Note: the PDK is modified. The flow below ran on ASAP7 with modified .lib files, in which the cells' delays, pin capacitances and power were randomly rescaled. The results are therefore not those of the original ASAP7. The other PDK files (.lef, .gds, wire RC) are unchanged.

File: src/rtl/uart_mmio_if.sv
// -----------------------------------------------------------------------------
// uart_mmio_if
// CPU data-bus slice seen by the UART peripheral: chip select, read/write
// strobes (all active low), byte address, write data and read data.
//   master : CPU side / address decoder (drives strobes, address, write data)
//   slave  : peripheral side (drives DataOut)
// -----------------------------------------------------------------------------
interface uart_mmio_if;
  logic        CS_N;
  logic        RD_N;
  logic        WR_N;
  logic [11:0] Addr;
  logic [31:0] DataIn;
  logic [31:0] DataOut;

  modport master (
    output CS_N, RD_N, WR_N, Addr, DataIn,
    input  DataOut
  );

  modport slave (
    input  CS_N, RD_N, WR_N, Addr, DataIn,
    output DataOut
  );
endinterface

File: src/rtl/uart_mmio.sv
// -----------------------------------------------------------------------------
// uart_mmio
// Memory-mapped 8N1 UART: one transmitter, one receiver, programmable bit
// period, sticky status flags and a registered level interrupt.
//
// Ports
//   clk       system clock
//   reset     asynchronous, active-high reset
//   bus       CPU bus slice (slave modport); DataOut is combinational, 0 when
//             the block is not selected
//   Intr      level interrupt, registered
//   UART_TXD  serial transmit, idles high
//   UART_RXD  serial receive, asynchronous to clk
//
// Register map (Addr[3:2])
//   0 DATA     wr [7:0] = TX byte (ignored while tx_busy) / rd {24'b0, rx_byte}
//   1 STATUS   rd {ferr, ovr, tx_busy, rx_valid}; read clears ovr and ferr
//   2 CTRL     [0] rx_ie, [1] tx_ie
//   3 BAUDDIV  [DIV_W-1:0] clocks per bit, writes below 4 stored as 4
//
// TX FSM
//   state    | meaning
//   TX_IDLE  | line high, waiting for a DATA write
//   TX_START | driving start bit (0) for tx_div clocks
//   TX_DATA  | driving 8 data bits, LSB first, tx_div clocks each
//   TX_STOP  | driving stop bit (1); tx_busy drops when it ends
//
// RX FSM
//   state    | meaning
//   RX_IDLE  | waiting for a falling edge on the synchronized line
//   RX_START | counting to the start-bit midpoint; high there = glitch
//   RX_DATA  | sampling 8 data bits one bit period apart, LSB first
//   RX_STOP  | sampling the stop bit; completion delivers the byte
// -----------------------------------------------------------------------------
module uart_mmio #(
  parameter int DEFAULT_DIV = 434,
  parameter int DIV_W       = 16
) (
  input  logic        clk,
  input  logic        reset,
  uart_mmio_if.slave  bus,
  output logic        Intr,
  output logic        UART_TXD,
  input  logic        UART_RXD
);

  localparam logic [1:0]       A_DATA   = 2'd0;
  localparam logic [1:0]       A_STATUS = 2'd1;
  localparam logic [1:0]       A_CTRL   = 2'd2;
  localparam logic [1:0]       A_BAUD   = 2'd3;
  localparam logic [DIV_W-1:0] DIV_ONE  = DIV_W'(1);
  localparam logic [DIV_W-1:0] DIV_MIN  = DIV_W'(4);

  typedef enum logic [1:0] {TX_IDLE, TX_START, TX_DATA, TX_STOP} tx_state_t;
  typedef enum logic [1:0] {RX_IDLE, RX_START, RX_DATA, RX_STOP} rx_state_t;

  // ---------------------------------------------------------------------------
  // Bus decode
  // ---------------------------------------------------------------------------
  logic             w_sel, w_wr, w_rd;
  logic [1:0]       w_reg;
  logic             w_wr_data, w_wr_ctrl, w_wr_baud;
  logic             w_rd_data, w_rd_stat;
  logic [DIV_W-1:0] w_div_in, w_div_clamped;
  logic             w_unused;

  assign w_sel     = ~bus.CS_N;
  assign w_wr      = w_sel & ~bus.WR_N;
  // A read needs WR_N high so a simultaneous write strobe never triggers
  // read side effects.
  assign w_rd      = w_sel & ~bus.RD_N & bus.WR_N;
  assign w_reg     = bus.Addr[3:2];
  assign w_wr_data = w_wr && (w_reg == A_DATA);
  assign w_wr_ctrl = w_wr && (w_reg == A_CTRL);
  assign w_wr_baud = w_wr && (w_reg == A_BAUD);
  assign w_rd_data = w_rd && (w_reg == A_DATA);
  assign w_rd_stat = w_rd && (w_reg == A_STATUS);

  assign w_div_in      = bus.DataIn[DIV_W-1:0];
  assign w_div_clamped = (w_div_in < DIV_MIN) ? DIV_MIN : w_div_in;

  assign w_unused = &{1'b0, bus.Addr[11:4], bus.Addr[1:0], bus.DataIn[31:DIV_W]};

  // ---------------------------------------------------------------------------
  // Registers and flags
  // ---------------------------------------------------------------------------
  logic [1:0]       r_ctrl;
  logic [DIV_W-1:0] r_div;
  logic [7:0]       r_rx_byte;
  logic             r_rx_valid, r_ovr, r_ferr, r_intr;

  // TX state
  tx_state_t        r_tx_state;
  logic [DIV_W-1:0] r_tx_div, r_tx_cnt;
  logic [7:0]       r_tx_shift;
  logic [2:0]       r_tx_bit;
  logic             r_tx_busy, r_txd;

  // RX state
  rx_state_t        r_rx_state;
  logic [DIV_W-1:0] r_rx_div, r_rx_cnt;
  logic [7:0]       r_rx_shift;
  logic [2:0]       r_rx_bit;
  logic             r_rxd_s1, r_rxd_s2, r_rxd_s3;

  // Completion is decoded combinationally so delivery, the overrun decision
  // and a concurrent DATA read all resolve on the same edge.
  logic w_rx_done;
  assign w_rx_done = (r_rx_state == RX_STOP) && (r_rx_cnt == '0);

  // ---------------------------------------------------------------------------
  // Read data mux
  // ---------------------------------------------------------------------------
  always_comb begin
    bus.DataOut = 32'd0;
    if (w_sel) begin
      unique case (w_reg)
        A_DATA:   bus.DataOut = {24'd0, r_rx_byte};
        A_STATUS: bus.DataOut = {28'd0, r_ferr, r_ovr, r_tx_busy, r_rx_valid};
        A_CTRL:   bus.DataOut = {30'd0, r_ctrl};
        A_BAUD:   bus.DataOut = {{(32-DIV_W){1'b0}}, r_div};
        default:  bus.DataOut = 32'd0;
      endcase
    end
  end

  // ---------------------------------------------------------------------------
  // Config registers, RX delivery, flags, interrupt
  // ---------------------------------------------------------------------------
  always_ff @(posedge clk or posedge reset) begin
    if (reset) begin
      r_ctrl     <= 2'd0;
      r_div      <= DIV_W'(DEFAULT_DIV);
      r_rx_byte  <= 8'd0;
      r_rx_valid <= 1'b0;
      r_ovr      <= 1'b0;
      r_ferr     <= 1'b0;
      r_intr     <= 1'b0;
    end else begin
      if (w_wr_ctrl) r_ctrl <= bus.DataIn[1:0];
      if (w_wr_baud) r_div  <= w_div_clamped;

      // Clear first so a flag raised on the same edge survives the read.
      if (w_rd_stat) begin
        r_ovr  <= 1'b0;
        r_ferr <= 1'b0;
      end

      if (w_rx_done) begin
        // A DATA read on the completion edge frees the holding register,
        // so the new byte replaces the old one without an overrun.
        if (!r_rx_valid || w_rd_data) begin
          r_rx_byte  <= r_rx_shift;
          r_rx_valid <= 1'b1;
        end else begin
          r_ovr <= 1'b1;
        end
        if (!r_rxd_s2) r_ferr <= 1'b1;
      end else if (w_rd_data) begin
        r_rx_valid <= 1'b0;
      end

      r_intr <= (r_rx_valid & r_ctrl[0]) | (~r_tx_busy & r_ctrl[1]);
    end
  end

  // ---------------------------------------------------------------------------
  // TX FSM
  // ---------------------------------------------------------------------------
  always_ff @(posedge clk or posedge reset) begin
    if (reset) begin
      r_tx_state <= TX_IDLE;
      r_tx_div   <= '0;
      r_tx_cnt   <= '0;
      r_tx_shift <= 8'd0;
      r_tx_bit   <= 3'd0;
      r_tx_busy  <= 1'b0;
      r_txd      <= 1'b1;
    end else begin
      unique case (r_tx_state)
        TX_IDLE: begin
          if (w_wr_data) begin
            r_tx_shift <= bus.DataIn[7:0];
            r_tx_div   <= r_div;
            r_tx_cnt   <= r_div - DIV_ONE;
            r_tx_busy  <= 1'b1;
            r_txd      <= 1'b0;
            r_tx_state <= TX_START;
          end
        end
        TX_START: begin
          if (r_tx_cnt == '0) begin
            r_txd      <= r_tx_shift[0];
            r_tx_cnt   <= r_tx_div - DIV_ONE;
            r_tx_bit   <= 3'd0;
            r_tx_state <= TX_DATA;
          end else begin
            r_tx_cnt <= r_tx_cnt - DIV_ONE;
          end
        end
        TX_DATA: begin
          if (r_tx_cnt == '0) begin
            r_tx_cnt <= r_tx_div - DIV_ONE;
            if (r_tx_bit == 3'd7) begin
              r_txd      <= 1'b1;
              r_tx_state <= TX_STOP;
            end else begin
              r_tx_shift <= {1'b0, r_tx_shift[7:1]};
              r_txd      <= r_tx_shift[1];
              r_tx_bit   <= r_tx_bit + 3'd1;
            end
          end else begin
            r_tx_cnt <= r_tx_cnt - DIV_ONE;
          end
        end
        TX_STOP: begin
          if (r_tx_cnt == '0) begin
            r_tx_busy  <= 1'b0;
            r_tx_state <= TX_IDLE;
          end else begin
            r_tx_cnt <= r_tx_cnt - DIV_ONE;
          end
        end
        default: r_tx_state <= TX_IDLE;
      endcase
    end
  end

  // ---------------------------------------------------------------------------
  // RX synchronizer and FSM
  // ---------------------------------------------------------------------------
  always_ff @(posedge clk or posedge reset) begin
    if (reset) begin
      r_rxd_s1   <= 1'b1;
      r_rxd_s2   <= 1'b1;
      r_rxd_s3   <= 1'b1;
      r_rx_state <= RX_IDLE;
      r_rx_div   <= '0;
      r_rx_cnt   <= '0;
      r_rx_shift <= 8'd0;
      r_rx_bit   <= 3'd0;
    end else begin
      r_rxd_s1 <= UART_RXD;
      r_rxd_s2 <= r_rxd_s1;
      // s3 is only the previous synchronized value, for edge detection.
      r_rxd_s3 <= r_rxd_s2;

      unique case (r_rx_state)
        RX_IDLE: begin
          // Falling edge only: a line stuck low after a bad stop bit must
          // return high before another frame is accepted.
          if (r_rxd_s3 && !r_rxd_s2) begin
            r_rx_div   <= r_div;
            r_rx_cnt   <= (r_div >> 1) - DIV_ONE;
            r_rx_state <= RX_START;
          end
        end
        RX_START: begin
          if (r_rx_cnt == '0) begin
            if (r_rxd_s2) begin
              r_rx_state <= RX_IDLE;
            end else begin
              r_rx_cnt   <= r_rx_div - DIV_ONE;
              r_rx_bit   <= 3'd0;
              r_rx_state <= RX_DATA;
            end
          end else begin
            r_rx_cnt <= r_rx_cnt - DIV_ONE;
          end
        end
        RX_DATA: begin
          if (r_rx_cnt == '0) begin
            r_rx_shift <= {r_rxd_s2, r_rx_shift[7:1]};
            r_rx_cnt   <= r_rx_div - DIV_ONE;
            if (r_rx_bit == 3'd7) r_rx_state <= RX_STOP;
            else                  r_rx_bit   <= r_rx_bit + 3'd1;
          end else begin
            r_rx_cnt <= r_rx_cnt - DIV_ONE;
          end
        end
        RX_STOP: begin
          if (r_rx_cnt == '0) r_rx_state <= RX_IDLE;
          else                r_rx_cnt   <= r_rx_cnt - DIV_ONE;
        end
        default: r_rx_state <= RX_IDLE;
      endcase
    end
  end

  assign Intr     = r_intr;
  assign UART_TXD = r_txd;

endmodule
File: src/flat_wrapper.sv
// flat-port wrapper written by rule: the top's interface ports become plain ports
module uart_mmio_flat 
#(
  parameter int DEFAULT_DIV = 434,
  parameter int DIV_W       = 16
)
  (clk, reset, Intr, UART_TXD, UART_RXD, bus_CS_N, bus_RD_N, bus_WR_N, bus_Addr, bus_DataIn, bus_DataOut);
  uart_mmio_if bus_i ();
  input  logic clk;
  input  logic reset;
  output logic Intr;
  output logic UART_TXD;
  input  logic UART_RXD;
  input wire logic [$bits(bus_i.CS_N)-1:0] bus_CS_N;
  input wire logic [$bits(bus_i.RD_N)-1:0] bus_RD_N;
  input wire logic [$bits(bus_i.WR_N)-1:0] bus_WR_N;
  input wire logic [$bits(bus_i.Addr)-1:0] bus_Addr;
  input wire logic [$bits(bus_i.DataIn)-1:0] bus_DataIn;
  output wire logic [$bits(bus_i.DataOut)-1:0] bus_DataOut;
  assign bus_i.CS_N = bus_CS_N;
  assign bus_i.RD_N = bus_RD_N;
  assign bus_i.WR_N = bus_WR_N;
  assign bus_i.Addr = bus_Addr;
  assign bus_i.DataIn = bus_DataIn;
  assign bus_DataOut = bus_i.DataOut;
  uart_mmio #(.DEFAULT_DIV(DEFAULT_DIV), .DIV_W(DIV_W)) u_core (.clk(clk), .reset(reset), .bus(bus_i), .Intr(Intr), .UART_TXD(UART_TXD), .UART_RXD(UART_RXD));
endmodule
File: config.mk
export PLATFORM = asap7
export DESIGN_NAME = uart_mmio_flat
export DESIGN_NICKNAME = d
export VERILOG_FILES = /design/src/rtl/uart_mmio_if.sv /design/src/rtl/uart_mmio.sv /design/src/flat_wrapper.sv
export SDC_FILE = /design/constraint.sdc
export NUM_CORES = 1
export LEC_CHECK = 0
export BUFFER_PORTS_ARGS = -buffer_cell BUFx2_ASAP7_75t_R
export CAP_MARGIN = 20
export CORE_AREA = 1 1 14.3 17.8
export CORNER = TC
export CTS_CLUSTER_SIZE = 25
export DETAILED_ROUTE_END_ITERATION = 10
export DIE_AREA = 0 0 15.3 18.8
export GPL_TIMING_DRIVEN = 0
export PLACE_DENSITY = 0.78
export SYNTH_ARGS = -nofsm -noshare
export SYNTH_HDL_FRONTEND = slang
export SYNTH_SLANG_ARGS = --single-unit
export TC_NLDM_LIB_FILES = /design/modified/asap7sc7p5t_AO_RVT_TT_nldm_211120.lib /design/modified/asap7sc7p5t_INVBUF_RVT_TT_nldm_220122.lib /design/modified/asap7sc7p5t_OA_RVT_TT_nldm_211120.lib /design/modified/asap7sc7p5t_SIMPLE_RVT_TT_nldm_211120.lib /design/modified/asap7sc7p5t_SEQ_RVT_TT_nldm_220123.lib
File: constraint.sdc
# times in ps, capacitances in fF
create_clock -name clk -period 1080 [get_ports clk]
set_input_delay 270 -clock clk [delete_from_list [all_inputs] [get_ports clk]]
set_output_delay 270 -clock clk [all_outputs]
set_load 1 [all_outputs]
File: asap7_excerpts/config.mk
# Excerpt of asap7/config.mk
# A value set with ?= is a default, which the design's own settings replace.
export DONT_USE_CELLS          = *x1p*_ASAP7* *xp*_ASAP7*
export DONT_USE_CELLS          += SDF* ICG*
export IO_PLACER_H             ?= M4
export IO_PLACER_V             ?= M5
export MIN_ROUTING_LAYER       ?= M2
export MIN_CLK_ROUTING_LAYER   ?= M4
export MAX_ROUTING_LAYER       ?= M7
File: asap7_excerpts/tech.lef
# Excerpt of asap7/lef/asap7_tech_1x_201209.lef
LAYER M1
  TYPE ROUTING ;
  DIRECTION VERTICAL ;
  PITCH 0.036 ;
  WIDTH 0.018 ;
END M1
LAYER M2
  TYPE ROUTING ;
  DIRECTION HORIZONTAL ;
  WIDTH 0.018 ;
  PITCH 0.045 0.036 ;
END M2
LAYER M3
  TYPE ROUTING ;
  DIRECTION VERTICAL ;
  PITCH 0.036 ;
  WIDTH 0.018 ;
END M3
LAYER M4
  TYPE ROUTING ;
  DIRECTION HORIZONTAL ;
  PITCH 0.048 ;
  WIDTH 0.024 ;
END M4
LAYER M5
  TYPE ROUTING ;
  DIRECTION VERTICAL ;
  PITCH 0.048 ;
  WIDTH 0.024 ;
END M5
LAYER M6
  TYPE ROUTING ;
  DIRECTION HORIZONTAL ;
  PITCH 0.064 ;
  WIDTH 0.032 ;
END M6
LAYER M7
  TYPE ROUTING ;
  DIRECTION VERTICAL ;
  PITCH 0.064 ;
  WIDTH 0.032 ;
  TYPE ROUTING ;
  DIRECTION VERTICAL ;
END M7
# Excerpt of asap7/lef/asap7sc7p5t_28_R_1x_220121a.lef
SITE asap7sc7p5t
  CLASS CORE ;
  SIZE 0.054 BY 0.270 ;
END asap7sc7p5t
File: asap7_excerpts/setRC.tcl
# Excerpt of asap7/setRC.tcl
# Resistance in kohm and capacitance in fF, per um of wire. Final timing uses extracted values instead.
set_layer_rc -layer M2 -resistance 4.62311E-02 -capacitance 1.84542E-01
set_layer_rc -layer M3 -resistance 3.63251E-02 -capacitance 1.53955E-01
set_layer_rc -layer M4 -resistance 2.03083E-02 -capacitance 1.89434E-01
set_layer_rc -layer M5 -resistance 1.93005E-02 -capacitance 1.71593E-01
set_layer_rc -layer M6 -resistance 1.18619E-02 -capacitance 1.76146E-01
set_layer_rc -layer M7 -resistance 1.25311E-02 -capacitance 1.47030E-01
set_wire_rc -signal -resistance 3.23151E-02 -capacitance 1.73323E-01
set_wire_rc -clock -resistance 5.13971E-02 -capacitance 1.44549E-01
File: asap7_excerpts/modified/cells.lib
/* Modified .lib (not the original ASAP7 values) */
/* Excerpt of the modified library that the flow read. Cells: for some kinds of gate, the type with
   the most total area after synthesis of the first run. Some cells of the worst setup path after
   layout of the first run are included. Delay tables are given for some arcs of that path, cut to
   the rows and columns near its slews and loads. The other tables are samples, cut to their first
   index points. All files have the units and conditions of the first. Other cells, attributes and
   tables are omitted. */
/* /design/modified/asap7sc7p5t_AO_RVT_TT_nldm_211120.lib (modified) */
library (asap7sc7p5t_AO_RVT_TT_nldm_211120) {
  delay_model : table_lookup;
  capacitive_load_unit (1,ff);
  leakage_power_unit : "1pW";
  time_unit : "1ps";
  voltage_unit : "1V";
  nom_voltage : 0.7;
  lu_table_template (delay_template_7x7_x1) {
    variable_1 : input_net_transition;
    variable_2 : total_output_net_capacitance;
  }
  power_lut_template (power_template_7x7_x1) {
    variable_1 : input_transition_time;
    variable_2 : total_output_net_capacitance;
  }
  cell (AOI21x1_ASAP7_75t_R) {
    area : 0.11664;
    leakage_power () {
      value : 201.865;
    }
    pin (Y) {
      direction : output;
      function : "(!A1 * !B) + (!A2 * !B)";
      max_capacitance : 23.04;
      timing () {
        related_pin : "A1";
        timing_sense : negative_unate;
        timing_type : combinational;
        cell_rise (delay_template_7x7_x1) {
          index_1 ("5, 10");
          index_2 ("0.36, 0.72");
          values ( \
            "11.4313, 13.5692", \
            "13.1762, 15.2938" \
          );
        }
      }
      internal_power () {
        related_pin : "B";
        when : "(!A1 * !A2)";
        rise_power (power_template_7x7_x1) {
          index_1 ("5, 10, 20");
          index_2 ("0.36, 0.72, 1.44");
          values ( \
            "0.390632, 0.39671, 0.404127", \
            "0.381784, 0.389344, 0.396183", \
            "0.381381, 0.381287, 0.38366" \
          );
        }
      }
    }
    pin (A1) {
      direction : input;
      capacitance : 1.22377;
    }
    pin (A2) {
      direction : input;
      capacitance : 1.05962;
    }
    pin (B) {
      direction : input;
      capacitance : 1.24781;
    }
  }
}
/* /design/modified/asap7sc7p5t_INVBUF_RVT_TT_nldm_220122.lib (modified) */
library (asap7sc7p5t_INVBUF_RVT_TT_nldm_211120) {
  lu_table_template (delay_template_7x7_x1) {
    variable_1 : input_net_transition;
    variable_2 : total_output_net_capacitance;
  }
  cell (BUFx2_ASAP7_75t_R) {
    area : 0.0729;
    leakage_power () {
      value : 278.309;
    }
    pin (Y) {
      direction : output;
      function : "A";
      max_capacitance : 92.16;
      timing () {
        related_pin : "A";
        timing_sense : positive_unate;
        timing_type : combinational;
        cell_rise (delay_template_7x7_x1) {
          index_1 ("10, 20");
          index_2 ("5.76, 11.52, 23.04, 46.08");
          values ( \
            "46.8285, 65.8159, 103.485, 178.74", \
            "52.0329, 71.0158, 108.763, 184.018" \
          );
        }
        cell_fall (delay_template_7x7_x1) {
          index_1 ("5, 10, 20, 40, 80");
          index_2 ("1.44, 2.88, 5.76, 11.52");
          values ( \
            "30.4738, 35.5042, 44.1878, 60.1569", \
            "33.2546, 38.3208, 47.0054, 62.9752", \
            "39.3266, 44.2515, 52.8256, 68.9637", \
            "49.9476, 55.1456, 63.8644, 79.8986", \
            "64.5985, 70.1988, 79.3663, 95.5736" \
          );
        }
      }
    }
    pin (A) {
      direction : input;
      capacitance : 0.737305;
    }
  }
  cell (INVx1_ASAP7_75t_R) {
    area : 0.04374;
    leakage_power () {
      value : 61.3906;
    }
    pin (Y) {
      direction : output;
      function : "!A";
      max_capacitance : 46.08;
      timing () {
        related_pin : "A";
        timing_sense : negative_unate;
        timing_type : combinational;
        cell_rise (delay_template_7x7_x1) {
          index_1 ("5, 10, 20");
          index_2 ("0.72, 1.44, 2.88");
          values ( \
            "9.4628, 13.4825, 21.3384", \
            "11.9181, 15.9138, 23.7187", \
            "15.8827, 20.918, 28.9955" \
          );
        }
      }
    }
    pin (A) {
      direction : input;
      capacitance : 0.675722;
    }
  }
}
/* /design/modified/asap7sc7p5t_OA_RVT_TT_nldm_211120.lib (modified) */
library (asap7sc7p5t_OA_RVT_TT_nldm_211120) {
  lu_table_template (delay_template_7x7_x1) {
    variable_1 : input_net_transition;
    variable_2 : total_output_net_capacitance;
  }
  cell (OA21x2_ASAP7_75t_R) {
    area : 0.10206;
    leakage_power () {
      value : 208.052;
    }
    pin (Y) {
      direction : output;
      function : "(A1 * B) + (A2 * B)";
      max_capacitance : 92.16;
      timing () {
        related_pin : "A1";
        timing_sense : positive_unate;
        timing_type : combinational;
        cell_rise (delay_template_7x7_x1) {
          index_1 ("5, 10, 20");
          index_2 ("1.44, 2.88");
          values ( \
            "27.9764, 32.8679", \
            "29.9936, 34.8818", \
            "34.3842, 39.1982" \
          );
        }
      }
    }
    pin (A1) {
      direction : input;
      capacitance : 0.521403;
    }
    pin (A2) {
      direction : input;
      capacitance : 0.549798;
    }
    pin (B) {
      direction : input;
      capacitance : 0.538295;
    }
  }
}
/* /design/modified/asap7sc7p5t_SIMPLE_RVT_TT_nldm_211120.lib (modified) */
library (asap7sc7p5t_SIMPLE_RVT_TT_nldm_211120) {
  lu_table_template (delay_template_7x7_x1) {
    variable_1 : input_net_transition;
    variable_2 : total_output_net_capacitance;
  }
  power_lut_template (power_template_7x7_x1) {
    variable_1 : input_transition_time;
    variable_2 : total_output_net_capacitance;
  }
  cell (AND2x2_ASAP7_75t_R) {
    area : 0.08748;
    leakage_power () {
      value : 223.181;
    }
    pin (Y) {
      direction : output;
      function : "(A * B)";
      max_capacitance : 92.16;
      timing () {
        related_pin : "A";
        timing_sense : positive_unate;
        timing_type : combinational;
        cell_rise (delay_template_7x7_x1) {
          index_1 ("5, 10");
          index_2 ("1.44, 2.88, 5.76");
          values ( \
            "25.5081, 30.2117, 38.3839", \
            "27.0981, 31.7876, 39.9913" \
          );
        }
      }
    }
    pin (A) {
      direction : input;
      capacitance : 0.536492;
    }
    pin (B) {
      direction : input;
      capacitance : 0.584217;
    }
  }
  cell (NAND2x1_ASAP7_75t_R) {
    area : 0.08748;
    leakage_power () {
      value : 109.483;
    }
    pin (Y) {
      direction : output;
      function : "(!A) + (!B)";
      max_capacitance : 46.08;
      timing () {
        related_pin : "A";
        timing_sense : negative_unate;
        timing_type : combinational;
        cell_rise (delay_template_7x7_x1) {
          index_1 ("40, 80");
          index_2 ("2.88, 5.76");
          values ( \
            "33.7525, 45.9077", \
            "46.1497, 61.2642" \
          );
        }
      }
    }
    pin (A) {
      direction : input;
      capacitance : 0.960478;
    }
    pin (B) {
      direction : input;
      capacitance : 0.960621;
    }
  }
  cell (NOR2x1_ASAP7_75t_R) {
    area : 0.08748;
    leakage_power () {
      value : 104.22;
    }
    pin (Y) {
      direction : output;
      function : "(!A * !B)";
      max_capacitance : 46.08;
      timing () {
        related_pin : "B";
        timing_sense : negative_unate;
        timing_type : combinational;
        cell_fall (delay_template_7x7_x1) {
          index_1 ("80, 160");
          index_2 ("1.44, 2.88");
          values ( \
            "27.7777, 37.5617", \
            "37.291, 50.6021" \
          );
        }
      }
    }
    pin (A) {
      direction : input;
      capacitance : 1.34182;
    }
    pin (B) {
      direction : input;
      capacitance : 1.36302;
    }
  }
  cell (OR2x2_ASAP7_75t_R) {
    area : 0.08748;
    leakage_power () {
      value : 157.695;
    }
    pin (Y) {
      direction : output;
      function : "(A) + (B)";
      max_capacitance : 92.16;
      timing () {
        related_pin : "B";
        timing_sense : positive_unate;
        timing_type : combinational;
        cell_rise (delay_template_7x7_x1) {
          index_1 ("40, 80");
          index_2 ("1.44, 2.88");
          values ( \
            "49.3169, 55.2638", \
            "62.5168, 68.6912" \
          );
        }
      }
    }
    pin (A) {
      direction : input;
      capacitance : 0.597926;
    }
    pin (B) {
      direction : input;
      capacitance : 0.614502;
    }
  }
  cell (TIEHIx1_ASAP7_75t_R) {
    area : 0.04374;
    leakage_power () {
      value : 1.35909;
    }
    pin (H) {
      direction : output;
      function : "1";
    }
  }
  cell (XNOR2x2_ASAP7_75t_R) {
    area : 0.16038;
    leakage_power () {
      value : 307.498;
    }
    pin (Y) {
      direction : output;
      function : "(A * B) + (!A * !B)";
      max_capacitance : 92.16;
      timing () {
        related_pin : "A";
        timing_sense : positive_unate;
        timing_type : combinational;
        when : "B";
        cell_rise (delay_template_7x7_x1) {
          index_1 ("5, 10, 20");
          index_2 ("1.44, 2.88, 5.76");
          values ( \
            "33.0693, 38.6502, 48.2344", \
            "34.8129, 40.393, 49.9792", \
            "38.2078, 43.7695, 53.32" \
          );
        }
      }
      internal_power () {
        related_pin : "B";
        when : "!A";
        rise_power (power_template_7x7_x1) {
          index_1 ("5, 10");
          index_2 ("1.44, 2.88, 5.76");
          values ( \
            "0.523969, 0.532356, 0.540597", \
            "0.519733, 0.527772, 0.535712" \
          );
        }
      }
    }
    pin (A) {
      direction : input;
      capacitance : 1.16719;
    }
    pin (B) {
      direction : input;
      capacitance : 1.12842;
    }
  }
}
/* /design/modified/asap7sc7p5t_SEQ_RVT_TT_nldm_220123.lib (modified) */
library (asap7sc7p5t_SEQ_RVT_TT_nldm_220123) {
  lu_table_template (delay_template_7x7) {
    variable_1 : input_net_transition;
    variable_2 : total_output_net_capacitance;
  }
  power_lut_template (passive_power_template_7x1) {
    variable_1 : input_transition_time;
  }
  cell (DFFASRHQNx1_ASAP7_75t_R) {
    area : 0.37908;
    leakage_power () {
      value : 669.448;
    }
    pin (QN) {
      direction : output;
      function : "IQN";
      max_capacitance : 46.08;
      timing () {
        related_pin : "CLK";
        timing_sense : non_unate;
        timing_type : rising_edge;
        cell_rise (delay_template_7x7) {
          index_1 ("5, 10");
          index_2 ("0.72, 1.44");
          values ( \
            "61.5432, 67.7671", \
            "63.6128, 69.8347" \
          );
        }
      }
    }
    pin (CLK) {
      direction : input;
      capacitance : 0.59714;
      internal_power () {
        when : "(!D * !RESETN * !SETN * !QN)";
        rise_power (passive_power_template_7x1) {
          index_1 ("5, 10");
          values ( \
            "0.395181, 0.39088" \
          );
        }
      }
    }
    pin (D) {
      direction : input;
      capacitance : 0.724566;
    }
    pin (RESETN) {
      direction : input;
      capacitance : 0.954329;
    }
    pin (SETN) {
      direction : input;
      capacitance : 1.39249;
    }
    ff (IQN,IQNN) {
      clear : "!SETN";
      clocked_on : "CLK";
      next_state : "!D";
      preset : "!RESETN";
    }
  }
}
# results with the modified .lib
### After elaboration in Yosys (flattened, before gate mapping)

Cells that the tools add are included.

* add/subtract/negate cells: 8
* $lt $le $gt $ge: 1
* equality and inequality tests: 28
* mux-type cells: 56
* bitwise logic cells: 10
* reduce and logical (&&, ||, !) cells: 36

Operators by type and width (count)
* $mux 16: 9
* $pmux 32 s4: 1
* $sub 16x1->16 const B: 5
* $pmux 16 s4: 1
* $pmux 16 s3: 1
* $logic_not 16->1: 2
* $mux 32: 1
* $mux 8: 3
* $mux 2: 11
* $mux 3: 7
* $ne 2x1->1 const B: 9
* $lt 16x3->1 const B: 1
* $pmux 2 s4: 2
* $pmux 8 s2: 1
* $sub 15x1->16 const B: 1
* $mux 1: 15
* $reduce_and 5->1: 3
* $ne 2x2->1 const B: 7
* $eq 2x2->1 const B: 6
* $pmux 3 s2: 2
* $reduce_and 2->1: 6
* $reduce_and 4->1: 3
* $reduce_bool 2->1: 5
* $logic_and 1x1->1: 7
* 15 further kinds: 30

* bits in registers: 125
* input port bits: 50
* output and inout bits: 34

### Depth between registers and ports, before layout

Gate-level depths: netlist of the first run.

* depth in word-level cells: 7
* gate-level depth with buffers: 8

### Least setup slack after synthesis of the first run

Ideal clock, no wire load.

* kind: input port to output port
* start: in bus_Addr[2]
* end: out bus_DataOut[10]
* data arrival time: 495.3 ps
* required time: 810.0 ps
* setup slack: 314.7 ps
* stages: 5
* cells stage by stage: BUFx2 NAND2x1 OR2x2 BUFx2 NOR2x1

* cells in the longest elaborated chain, start to end: 3

RTL lines
* start, declared: RTL line flat_wrapper.sv:17 `input wire logic [$bits(bus_i.Addr)-1:0] bus_Addr;`
* $eq 2x2->1, or another cell as far along: RTL line uart_mmio.sv:117 `unique case (w_reg)`
* $pmux 32 s4 (*): RTL line uart_mmio.sv:117
* $mux 32 (*): RTL line uart_mmio.sv:116 `if (w_sel) begin`
* end, declared: RTL line flat_wrapper.sv:19 `output wire logic [$bits(bus_i.DataOut)-1:0] bus_DataOut;`

Mark *: on every way between the ends. The rest lies on a longest branch, timed or not. The select of a mux whose other input is x is not followed.

### Final worst setup path of the first run

* start: in bus_Addr[2]
* end: out bus_DataOut[14]

The elaborated chain is that of the path after synthesis.

### The excerpt's cells in the synthesized netlist of the first run

Cells by type
* DFFASRHQNx1: count 125, total area 47.385 sq um
* XNOR2x2: count 54, total area 8.661 sq um
* AOI21x1: count 63, total area 7.348 sq um
* AND2x2: count 70, total area 6.124 sq um
* OA21x2: count 58, total area 5.919 sq um
* NAND2x1: count 62, total area 5.424 sq um
* BUFx2: count 49, total area 3.572 sq um
* NOR2x1: count 25, total area 2.187 sq um
* INVx1: count 35, total area 1.531 sq um
* OR2x2: count 11, total area 0.962 sq um
* TIEHIx1: count 1, total area 0.044 sq um
* other types (26): count 262, total area 29.291 sq um
* total: count 815, total area 118.448 sq um

### Worst setup path after layout of the first run, arc by arc

Loads are pin plus wire capacitance. Wire resistance can move a delay away from a plain table lookup.

* kind: input port to output port
* input arrival: 270.0 ps

Arcs
* BUFx2: arc A->Y, edge in and out fall->fall, wire delay to the input 0.1 ps, slew at the input 0.2 ps, load capacitance 1.53 fF, arc delay 28.1 ps, output arrival 298.2 ps
* BUFx2: arc A->Y, edge in and out fall->fall, wire delay to the input 0.1 ps, slew at the input 16.4 ps, load capacitance 6.79 fF, arc delay 53.2 ps, output arrival 351.5 ps
* NAND2x1: arc A->Y, edge in and out fall->rise, wire delay to the input 0.3 ps, slew at the input 46.8 ps, load capacitance 5.64 fF, arc delay 47.7 ps, output arrival 399.5 ps
* OR2x2: arc B->Y, edge in and out rise->rise, wire delay to the input 0.3 ps, slew at the input 65.0 ps, load capacitance 0.76 fF, arc delay 54.7 ps, output arrival 454.4 ps
* BUFx2: arc A->Y, edge in and out rise->rise, wire delay to the input 0.0 ps, slew at the input 17.2 ps, load capacitance 12.42 fF, arc delay 71.7 ps, output arrival 526.2 ps
* NOR2x1: arc B->Y, edge in and out rise->fall, wire delay to the input 2.0 ps, slew at the input 100.2 ps, load capacitance 1.83 fF, arc delay 33.0 ps, output arrival 561.1 ps
* BUFx2: arc A->Y, edge in and out fall->fall, wire delay to the input 0.3 ps, slew at the input 40.1 ps, load capacitance 1.23 fF, arc delay 49.2 ps, output arrival 610.7 ps

* data arrival time: 610.8 ps
* required time: 810.0 ps
* setup slack: 199.2 ps

# results with the modified .lib
==> results.cfg, run 1 <==
[synthesis]
synth_area_leaders = DFFASRHQNx1, XNOR2x2, AOI21x1, AND2x2, OA21x2
ys_ff_latch = 125
synth.largest_area_cell = DFFASRHQNx1
synth_area_um2 = 118
ys_top_cells_by_count = DFFASRHQNx1, AND2x2, AOI21x1
syn_area_per_cell_um2 = 0.145
yosysMostFrequentCell = DFFASRHQNx1
synthArstFlopShare_pct = 100
yosys_warnings = 1
ys_seq_area_share_pct = 40.0
syn_inst = 815
synth-main-ff-cell = DFFASRHQNx1
synth.distinct_cells = 37
synth_top_area_share_pct = 40.0

[worst_setup_path]
path_cells = BUFx2 -> BUFx2 -> NAND2x1 -> OR2x2 -> BUFx2 -> NOR2x1 -> BUFx2
ff2ff_path_depth = 6
worstPathRequired_ps = 810
crit_path_start_kind = primary input
cp-end-kind = output pin
worst-setup-path-type = in -> out
cpMostUsedCell = BUFx2
r2r-start = u_core.r_rx_cnt[12]
worstPathArrival_ps = 611
startpoint = bus_Addr[2]
slowest_delay_ps = 72
crit_path_top_delay_cell = BUFx2
cp_max_fo = 10

[power_and_ir_drop]
peakVddDrop_mv = 1.53
power_switching_w = 0.000248
pwr-share-seq_pct = 45.1
power_density_nw_per_um2 = 5290
p_leak_nw = 182
intPower_w = 0.000487
combPwrFrac_pct = 33.4
clockPowerShare_pct = 21.5
p_sw_share_pct = 33.8

[floorplanning]
fp-row-count = 61
top_level_ports = 84
initial_utilization_pct = 54.4
die_h_um = 18.8
die-area_um2 = 288
core_area_um2 = 218
die_width_um = 15.3

[sta]
max_clock_freq_ghz = 1.14
setup_viol = 0
relSlewSlack_pct = 50.6
drv_slew = 0
finClkSkew_ps = 12.1
fin_crit_ps = 881
rsz0062_at_grt = no
finalHoldViolations = 0
setup_slack_ps = 199
period_share_pct = 81.6
finalSetupTns_ps = 0
worstMarginPinSlew_ps = 158

[placed_design]
placed_cells = 1118
hpwl_um = 1880
place_congestion = 0.579
port_buffers = 40
pre_cts_slack_ps = 204

[route]
via_count = 8608
wl_um = 2530
drt-initial-drc-count = 294
drt_pass1_iterations = 4
ant_nets = 0
via_per_inst = 7.49
drc_errors = 0
routedWlPerCell_um = 2.20

[cts]
clk-insertion-delay-late_ps = 172
ctsHtreeMaxLevel = 4
cts_sinks = 125
cts_resized = 0
ctsHoldBuffers = 0
cts_made_buffers = 17
cts_buffer_depth = 2
post-cts-setup-buffers = 0
clk_pin_slew_ps = 33
tritoncts = done
cts-root-buf = BUFx4

[job]
drv_cap = 0

[global_route]
overflow = 0
grt_use_total_pct = 11.0
grt_max_degree = 49
grt_pass1_vias = 7767
grt_pass1_wl_um = 3980

[final_layout]
nets = 1065
layout-drive-gt1-share_pct = 36.4
antenna_cells = 0
syn_to_final_growth_pct = 17.2
final_cells = 1150
n_fill_cell = 1140

[min_path]
hold_path.class = reg -> reg
hold_path_depth = 1
hp-start = u_core.r_rxd_s1

[run_status]
status = completed
==> placed cells by master (no fill, tap or decap), drive strengths merged, types with 41 or more instances in the layout <==
cell / synthesis / layout
AND3: 43 / 43
AOI21: 63 / 63
INV: 35 / 41
NAND2: 62 / 62
AO21: 42 / 42
BUF: 61 / 121
TIEHI: 1 / 125
DFFASRHQN: 125 / 125
XNOR2: 54 / 54
OA21: 58 / 58
AND2: 70 / 70
==> power groups by stage <==
| stage | sequential, W | clock, W | combinational, W |
|---|---|---|---|
| after global routing | 0.000335 | 0.000164 | 0.000254 |
| final | 0.000331 | 0.000158 | 0.000246 |
| after detailed placement | 0.000338 | 0 | 0.000244 |
| after CTS | 0.000331 | 0.000159 | 0.000244 |
| after global placement | 0.000339 | 0 | 0.000240 |
| after floorplan | 0.000330 | 0 | 0.000220 |
==> stage by stage <==
stage / utilization, % / cell area, µm² / total power, W / hold slack (ps)
6_report: 63.7 / 139 / 0.000735 / 64.4
5_1_grt: 63.7 / 139 / 0.000753 / 68.8
4_1_cts: 63.7 / 139 / 0.000734 / 64.1
3_5_place_dp: 60.6 / 132 / 0.000581 / 65.3
3_3_place_gp: 60.1 / 131 / 0.000579 / 64.7
2_1_floorplan: - / 125 / 0.000551 / 60.5
==> layout make-up <==
class	count	area [µm²]	area share, %
tie cells	141	6.17	4.44
well taps	122	3.56	2.56
repair buffers	42	3.79	2.73
clock buffers	18	3.54	2.55
clock inverters	14	3.34	2.40
plain buffers	61	4.68	3.37
flip-flops and latches	125	47.4	34.1
multi-input cells	592	64.8	46.6
inverters	35	1.60	1.16
==> critical path: cells and delay by family <==
| kind | cells | cell delay, ps |
|---|---|---|
| buffers and inverters | 4 | 202 |
| and+or+nand+nor | 3 | 135 |
==> cells by family (layout without fill, tap and decap cells) <==
group / count (synthesis) / after routing / synth area share [%]
xor+xnor: 68 / 68 / 9.21
buf+inv: 96 / 170 / 5.24
simple gates: 273 / 273 / 21.4
compound gates: 251 / 251 / 24.0
other cells: 2 / 141 / 0.0739
flops: 125 / 125 / 40.0
==> registers in the layout, summed over array words and instances (netlist names), 2 cells and up <==
| name | cells |
|---|---|
| u_core.r_div | 16 |
| u_core.r_rx_cnt | 16 |
| u_core.r_rx_div | 16 |
| u_core.r_tx_cnt | 16 |
| u_core.r_tx_div | 16 |
| u_core.r_rx_byte | 8 |
| u_core.r_rx_shift | 8 |
| u_core.r_tx_shift | 8 |
| u_core.r_rx_bit | 3 |
| u_core.r_tx_bit | 3 |
| u_core.r_ctrl | 2 |
| u_core.r_rx_state | 2 |
| u_core.r_tx_state | 2 |
==> layer usage <==
layer	GRT usage [%]	vias to the layer above	wire (µm)
M5	3.35	0	89
M3	24.3	505	1380
M1	-	3147	-
M6	0	0	0
M7	0	-	0
M4	2.00	80	220
M2	24.0	4876	848
==> final timing paths <==
path | slack (ps) | to
worst min register to register | 64 | u_core.r_rxd_s2
max in group asynchronous | 687 | u_core.r_rxd_s3
worst min-delay path | 64 | u_core.r_rxd_s2
worst max-delay path | 199 | bus_DataOut[14]
min in group asynchronous | 133 | u_core.r_div[9]
worst max register to register | 552 | u_core.r_rx_cnt[3]
Power figures use the tool's default switching activity.
==> inputs of run 2 (changes only) <==
--- a/config.mk
+++ b/config.mk
@@ -5,15 +5,16 @@
 export SDC_FILE = /design/constraint.sdc
 export NUM_CORES = 1
 export LEC_CHECK = 0
+export ABC_AREA = 1
 export BUFFER_PORTS_ARGS = -buffer_cell BUFx2_ASAP7_75t_R
 export CAP_MARGIN = 20
-export CORE_AREA = 1 1 14.3 17.8
+export CORE_AREA = 1 1 14.7 18.3
 export CORNER = TC
 export CTS_CLUSTER_SIZE = 25
 export DETAILED_ROUTE_END_ITERATION = 10
-export DIE_AREA = 0 0 15.3 18.8
+export DIE_AREA = 0 0 15.7 19.3
 export GPL_TIMING_DRIVEN = 0
-export PLACE_DENSITY = 0.78
+export PLACE_DENSITY = 0.81
 export SYNTH_ARGS = -nofsm -noshare
 export SYNTH_HDL_FRONTEND = slang
 export SYNTH_SLANG_ARGS = --single-unit
==> constraint.sdc (replaced) <==
# times in ps, capacitances in fF
create_clock -name clk -period 870 [get_ports clk]
set_input_delay 217.5 -clock clk [delete_from_list [all_inputs] [get_ports clk]]
set_output_delay 217.5 -clock clk [all_outputs]
set_load 1 [all_outputs]
# results with the modified .lib
==> results.cfg, run 2 <==
[sta]
hold_slack_ps = 51.4
finClkSkew_ps = 12.5
max_clock_freq_ghz = 1.32
worstMarginPinSlew_ps = 143
finalHoldViolations = 0
period_share_pct = 86.9
rsz0062_at_grt = no
drv_slew = 0
fin_crit_ps = 756
relSlewSlack_pct = 55.2
finalSetupTns_ps = 0
setup_slack_ps = 114
setup_viol = 0

[min_path]
hold_path.class = in -> reg
hold_end = u_core.r_rxd_s1
hold_path_depth = 1
hp-start = UART_RXD

[synthesis]
synthArstFlopShare_pct = 100
ys_seq_area_share_pct = 34.0
synth.distinct_cells = 37
synth_top_area_share_pct = 34.0
synth_area_leaders = DFFASRHQNx1, NAND2x1, NOR2x1, AO21x1, OAI21x1
ys_top_cells_by_count = NAND2x1, NOR2x1, INVx1
synth.largest_area_cell = DFFASRHQNx1
synth_area_um2 = 140
synth-main-ff-cell = DFFASRHQNx1
yosys_warnings = 1
yosysMostFrequentCell = NAND2x1
syn_inst = 1116
syn_area_per_cell_um2 = 0.125
ys_ff_latch = 125

[power_and_ir_drop]
combPwrFrac_pct = 41.9
clockPowerShare_pct = 22.3
power_switching_w = 0.000354
intPower_w = 0.000495
p_sw_share_pct = 41.7
pwr-share-seq_pct = 35.8
peakVddDrop_mv = 2.23
p_leak_nw = 197
power_density_nw_per_um2 = 5340

[placed_design]
pre_cts_slack_ps = 116
place_area_um2 = 153
port_buffers = 41
place_congestion = 0.584
hpwl_um = 2260

[worst_setup_path]
crit_path_top_delay_cell = BUFx2
worstPathRequired_ps = 653
reg2reg_to = u_core.r_tx_cnt[4]
path_buf_inv = 4
ff2ff_path_depth = 9
cp-end-kind = output pin
startpoint = bus_Addr[3]
cp_max_fo = 10
worst-setup-path-type = in -> out
r2r-start = u_core.r_tx_cnt[0]
crit_path_start_kind = primary input
cp_top_family = buffers and inverters
path_cells = BUFx2 -> NAND2x1 -> INVx1 -> BUFx2 -> AOI22x1 -> AOI21x1 -> BUFx2
cpMostUsedCell = BUFx2
worstPathArrival_ps = 538
reg2reg_slack_ps = 393
slowest_delay_ps = 85

[final_layout]
syn_to_final_growth_pct = 14.0
layout.cells.most_common = NAND2x1
n_fill_cell = 1195
mostFrequentLayoutCells = NAND2x1, NOR2x1, INVx1
postLayoutCoreUtil_pct = 68.5
nets = 1367
multiInputGateArea_um2 = 81.5
antenna_cells = 0
postLayoutCellArea_um2 = 159
layout-drive-gt1-share_pct = 17.8
regArea_um2 = 47.4

[global_route]
grt_max_degree = 52
grt_use_total_pct = 11.7
grt_pass1_vias = 9130
grt_pass1_wl_um = 4500
overflow = 0

[route]
routedWlPerCell_um = 1.97
drt-initial-drc-count = 184
via_count = 9942
drc_errors = 0
via_per_inst = 6.83
ant_nets = 0
drt_pass1_iterations = 4
wl_um = 2870

[cts]
clk-insertion-delay-late_ps = 174
ctsHoldBuffers = 0
clk_pin_slew_ps = 32
cts_sinks = 125
cts-root-buf = BUFx4
cts_buffer_depth = 2
ctsHtreeMaxLevel = 4
tritoncts = done
cts_made_buffers = 17
cts_resized = 0
post-cts-setup-buffers = 0

[floorplanning]
core_area_um2 = 232
fp-row-count = 63
initial_utilization_pct = 60.0
top_level_ports = 84
die_width_um = 15.7
die_h_um = 19.3
die-area_um2 = 303

[job]
drv_cap = 0

[run_status]
status = completed
-- run 2: worst max-delay path by stage --
stage                      end  cells after the start  slack, ps
5_1_grt         bus_DataOut[3]                      7        103
2_1_floorplan  u_core.UART_TXD                      1        198
3_3_place_gp   u_core.r_rxd_s2                      2         52
3_5_place_dp    bus_DataOut[3]                      7        116
6_report        bus_DataOut[3]                      7        114
4_1_cts         bus_DataOut[3]                      7        115
-- run 2: stage by stage --
step,power (W),instances
2_1_floorplan,0.000624,1255
3_3_place_gp,0.000660,1422
3_5_place_dp,0.000664,1424
4_1_cts,0.000849,1456
5_1_grt,0.000873,1456
6_report,0.000849,1456
-- run 2: cell families (layout without fill, tap and decap cells) --
logic type | after synthesis | count (layout) | synth area share, %
flip-flops | 125 | 125 | 34.0
XOR/XNOR | 28 | 28 | 3.22
other | 2 | 141 | 0.0627
buffers and inverters | 189 | 264 | 7.55
AND/OR/NAND/NOR | 526 | 526 | 36.8
AO/OA/AOI/OAI | 246 | 246 | 18.4
-- run 2: power groups by stage --
stage | Sequential [W] | Combinational [W] | Clock, W
2_1_floorplan | 0.000305 | 0.000319 | 0
3_3_place_gp | 0.000312 | 0.000348 | 0
3_5_place_dp | 0.000311 | 0.000353 | 0
4_1_cts | 0.000304 | 0.000354 | 0.000190
5_1_grt | 0.000306 | 0.000370 | 0.000196
6_report | 0.000304 | 0.000356 | 0.000190
-- run 2: final cells by class --
| cell class | instances | share of cell area [%] |
|---|---|---|
| tie | 141 | 3.88 |
| tap | 126 | 2.31 |
| inverter | 146 | 4.23 |
| timing repair buffer | 43 | 2.43 |
| sequential | 125 | 29.8 |
| buffer | 43 | 2.43 |
| multi-input combinational | 800 | 51.2 |
| clock inverter | 14 | 1.46 |
| clock buffer | 18 | 2.25 |
-- run 2: layer usage --
layer,up-vias,global-route usage [%],wire [µm]
M7,-,0,2
M6,2,0,0
M5,2,3.18,104
M4,99,1.90,219
M3,549,27.5,1630
M2,5471,23.8,913
M1,3819,-,-
==> inputs of run 3 (changes only) <==
--- a/config.mk
+++ b/config.mk
@@ -5,16 +5,17 @@
 export SDC_FILE = /design/constraint.sdc
 export NUM_CORES = 1
 export LEC_CHECK = 0
-export ABC_AREA = 1
+export ABC_AREA = 0
 export BUFFER_PORTS_ARGS = -buffer_cell BUFx2_ASAP7_75t_R
 export CAP_MARGIN = 20
-export CORE_AREA = 1 1 14.7 18.3
+export CORE_AREA = 1 1 13.6 16.9
 export CORNER = TC
 export CTS_CLUSTER_SIZE = 25
 export DETAILED_ROUTE_END_ITERATION = 10
-export DIE_AREA = 0 0 15.7 19.3
+export DIE_AREA = 0 0 14.6 17.9
 export GPL_TIMING_DRIVEN = 0
-export PLACE_DENSITY = 0.81
+export PLACE_DENSITY = 0.82
+export RECOVER_POWER = 100
 export SYNTH_ARGS = -nofsm -noshare
 export SYNTH_HDL_FRONTEND = slang
 export SYNTH_SLANG_ARGS = --single-unit
# results with the modified .lib
==> results.cfg, run 3 (same netlist as run 1, synthesis figures left out) <==
[cts]
clk-insertion-delay-late_ps = 173
cts_buffer_depth = 2
cts_made_buffers = 17
post-cts-setup-buffers = 0
tritoncts = done
ctsHoldBuffers = 0
cts-root-buf = BUFx4
clk_pin_slew_ps = 32
ctsHtreeMaxLevel = 4
cts_sinks = 125
cts_resized = 0

[global_route]
overflow = 0
grtUsagem3_pct = 26.2
m4_usage_pct = 2.55
grt_max_degree = 45
grt.busiest_layer = M3
grt_pass1_vias = 7644
grt_use_total_pct = 11.6
grt_pass1_wl_um = 3880
use_m2_pct = 24.9

[floorplanning]
die_width_um = 14.6
die-area_um2 = 261
top_level_ports = 84
die_h_um = 17.9
core_area_um2 = 196
fp-row-count = 58
initial_utilization_pct = 60.4

[worst_setup_path]
worst-setup-path-type = in -> out
ff2ff_path_depth = 7
crit_path_start_kind = primary input
cp-end-kind = output pin
cp_max_fo = 10
worstPathArrival_ps = 548
startpoint = bus_Addr[2]
worstPathRequired_ps = 653
r2r-start = u_core.r_rx_cnt[0]

[final_layout]
nets = 1065
final_cells = 1144
syn_to_final_growth_pct = 15.9
layout-drive-gt1-share_pct = 35.7
mostFrequentLayoutCells = DFFASRHQNx1, TIEHIx1, BUFx2
antenna_cells = 0

[min_path]
hp-start = UART_RXD
hold_path.class = in -> reg
hold_path_depth = 1

[sta]
drv_slew = 43
fin_crit_ps = 765
setup_viol = 0
worstMarginPinSlew_ps = 646
rsz0062_at_grt = no
period_share_pct = 88.0
finClkSkew_ps = 12.4
relSlewSlack_pct = -102
max_clock_freq_ghz = 1.31
finalSetupTns_ps = 0
finalHoldViolations = 0

[power_and_ir_drop]
p_leak_nw = 179
power_density_nw_per_um2 = 6550
peakVddDrop_mv = 1.75

[placed_design]
place_congestion = 0.566
hpwl_um = 1850
placed_cells = 1112
port_buffers = 40

[route]
drc_errors = 0
wl_um = 2480
routedWlPerCell_um = 2.17
via_count = 8659
via_per_inst = 7.57
drt-initial-drc-count = 235
ant_nets = 0
drt_pass1_iterations = 4

[run_status]
violations = capacitance limit, slew limit
status = complete, but fails checks

[job]
drv_cap = 1
[run 3: per-layer routing]
layer | vias to the layer above | share of wire [%] | wire length (µm)
M7 | - | 0 | 0
M6 | 0 | 0 | 0
M5 | 0 | 2.5 | 62
M4 | 88 | 9.8 | 244
M3 | 594 | 56 | 1390
M2 | 4830 | 32 | 791
M1 | 3147 | - | -
[run 3: worst paths after layout]
check	end	slack, ps
worst min-delay path	u_core.r_rxd_s1	47
worst min register to register	u_core.r_rxd_s2	61
worst max-delay path	bus_DataOut[10]	105
worst max register to register	u_core.r_rx_bit[2]	299
max in group asynchronous	u_core.r_rxd_s3	214
min in group asynchronous	u_core.Intr	205
[run 3: through the flow]
step	power [W]	hold slack [ps]	worst slack, ps	area (µm²)	util (%)
final	0.000900	46.8	105	137	70.0
after global routing	0.000921	40.4	95.3	137	70.0
after CTS	0.000900	46.4	108	138	70.3
after detailed placement	0.000722	63.2	108	132	67.2
after global placement	0.000718	64.7	71.9	131	66.7
after floorplan	0.000684	60.5	198	125	-
[run 3: cell type report]
class / count / area (µm²)
tap: 116 / 3.38
fill: 1018 / 58.9
clock inverter: 15 / 2.81
timing repair buffer: 42 / 3.79
sequential: 125 / 47.4
clock buffer: 17 / 3.37
tie: 141 / 6.17
inverter: 35 / 1.53
multi-input combinational: 592 / 64.4
buffer: 61 / 4.49
[run 3: where the power goes]
part,leakage [nW],switching (W),internal [W]
combinational,113,0.000126,0.000179
clock,12.6,0.000101,0.0000844
sequential,53.2,0.0000746,0.000336
total,179,0.000301,0.000599
[run 3: critical path, cell delays in order]
cell and delay [ps]:
BUFx2 29, BUFx2 53, NAND2x1 48, OR2x2 55, BUFx2 70, NOR2x1 26
BUFx2 47
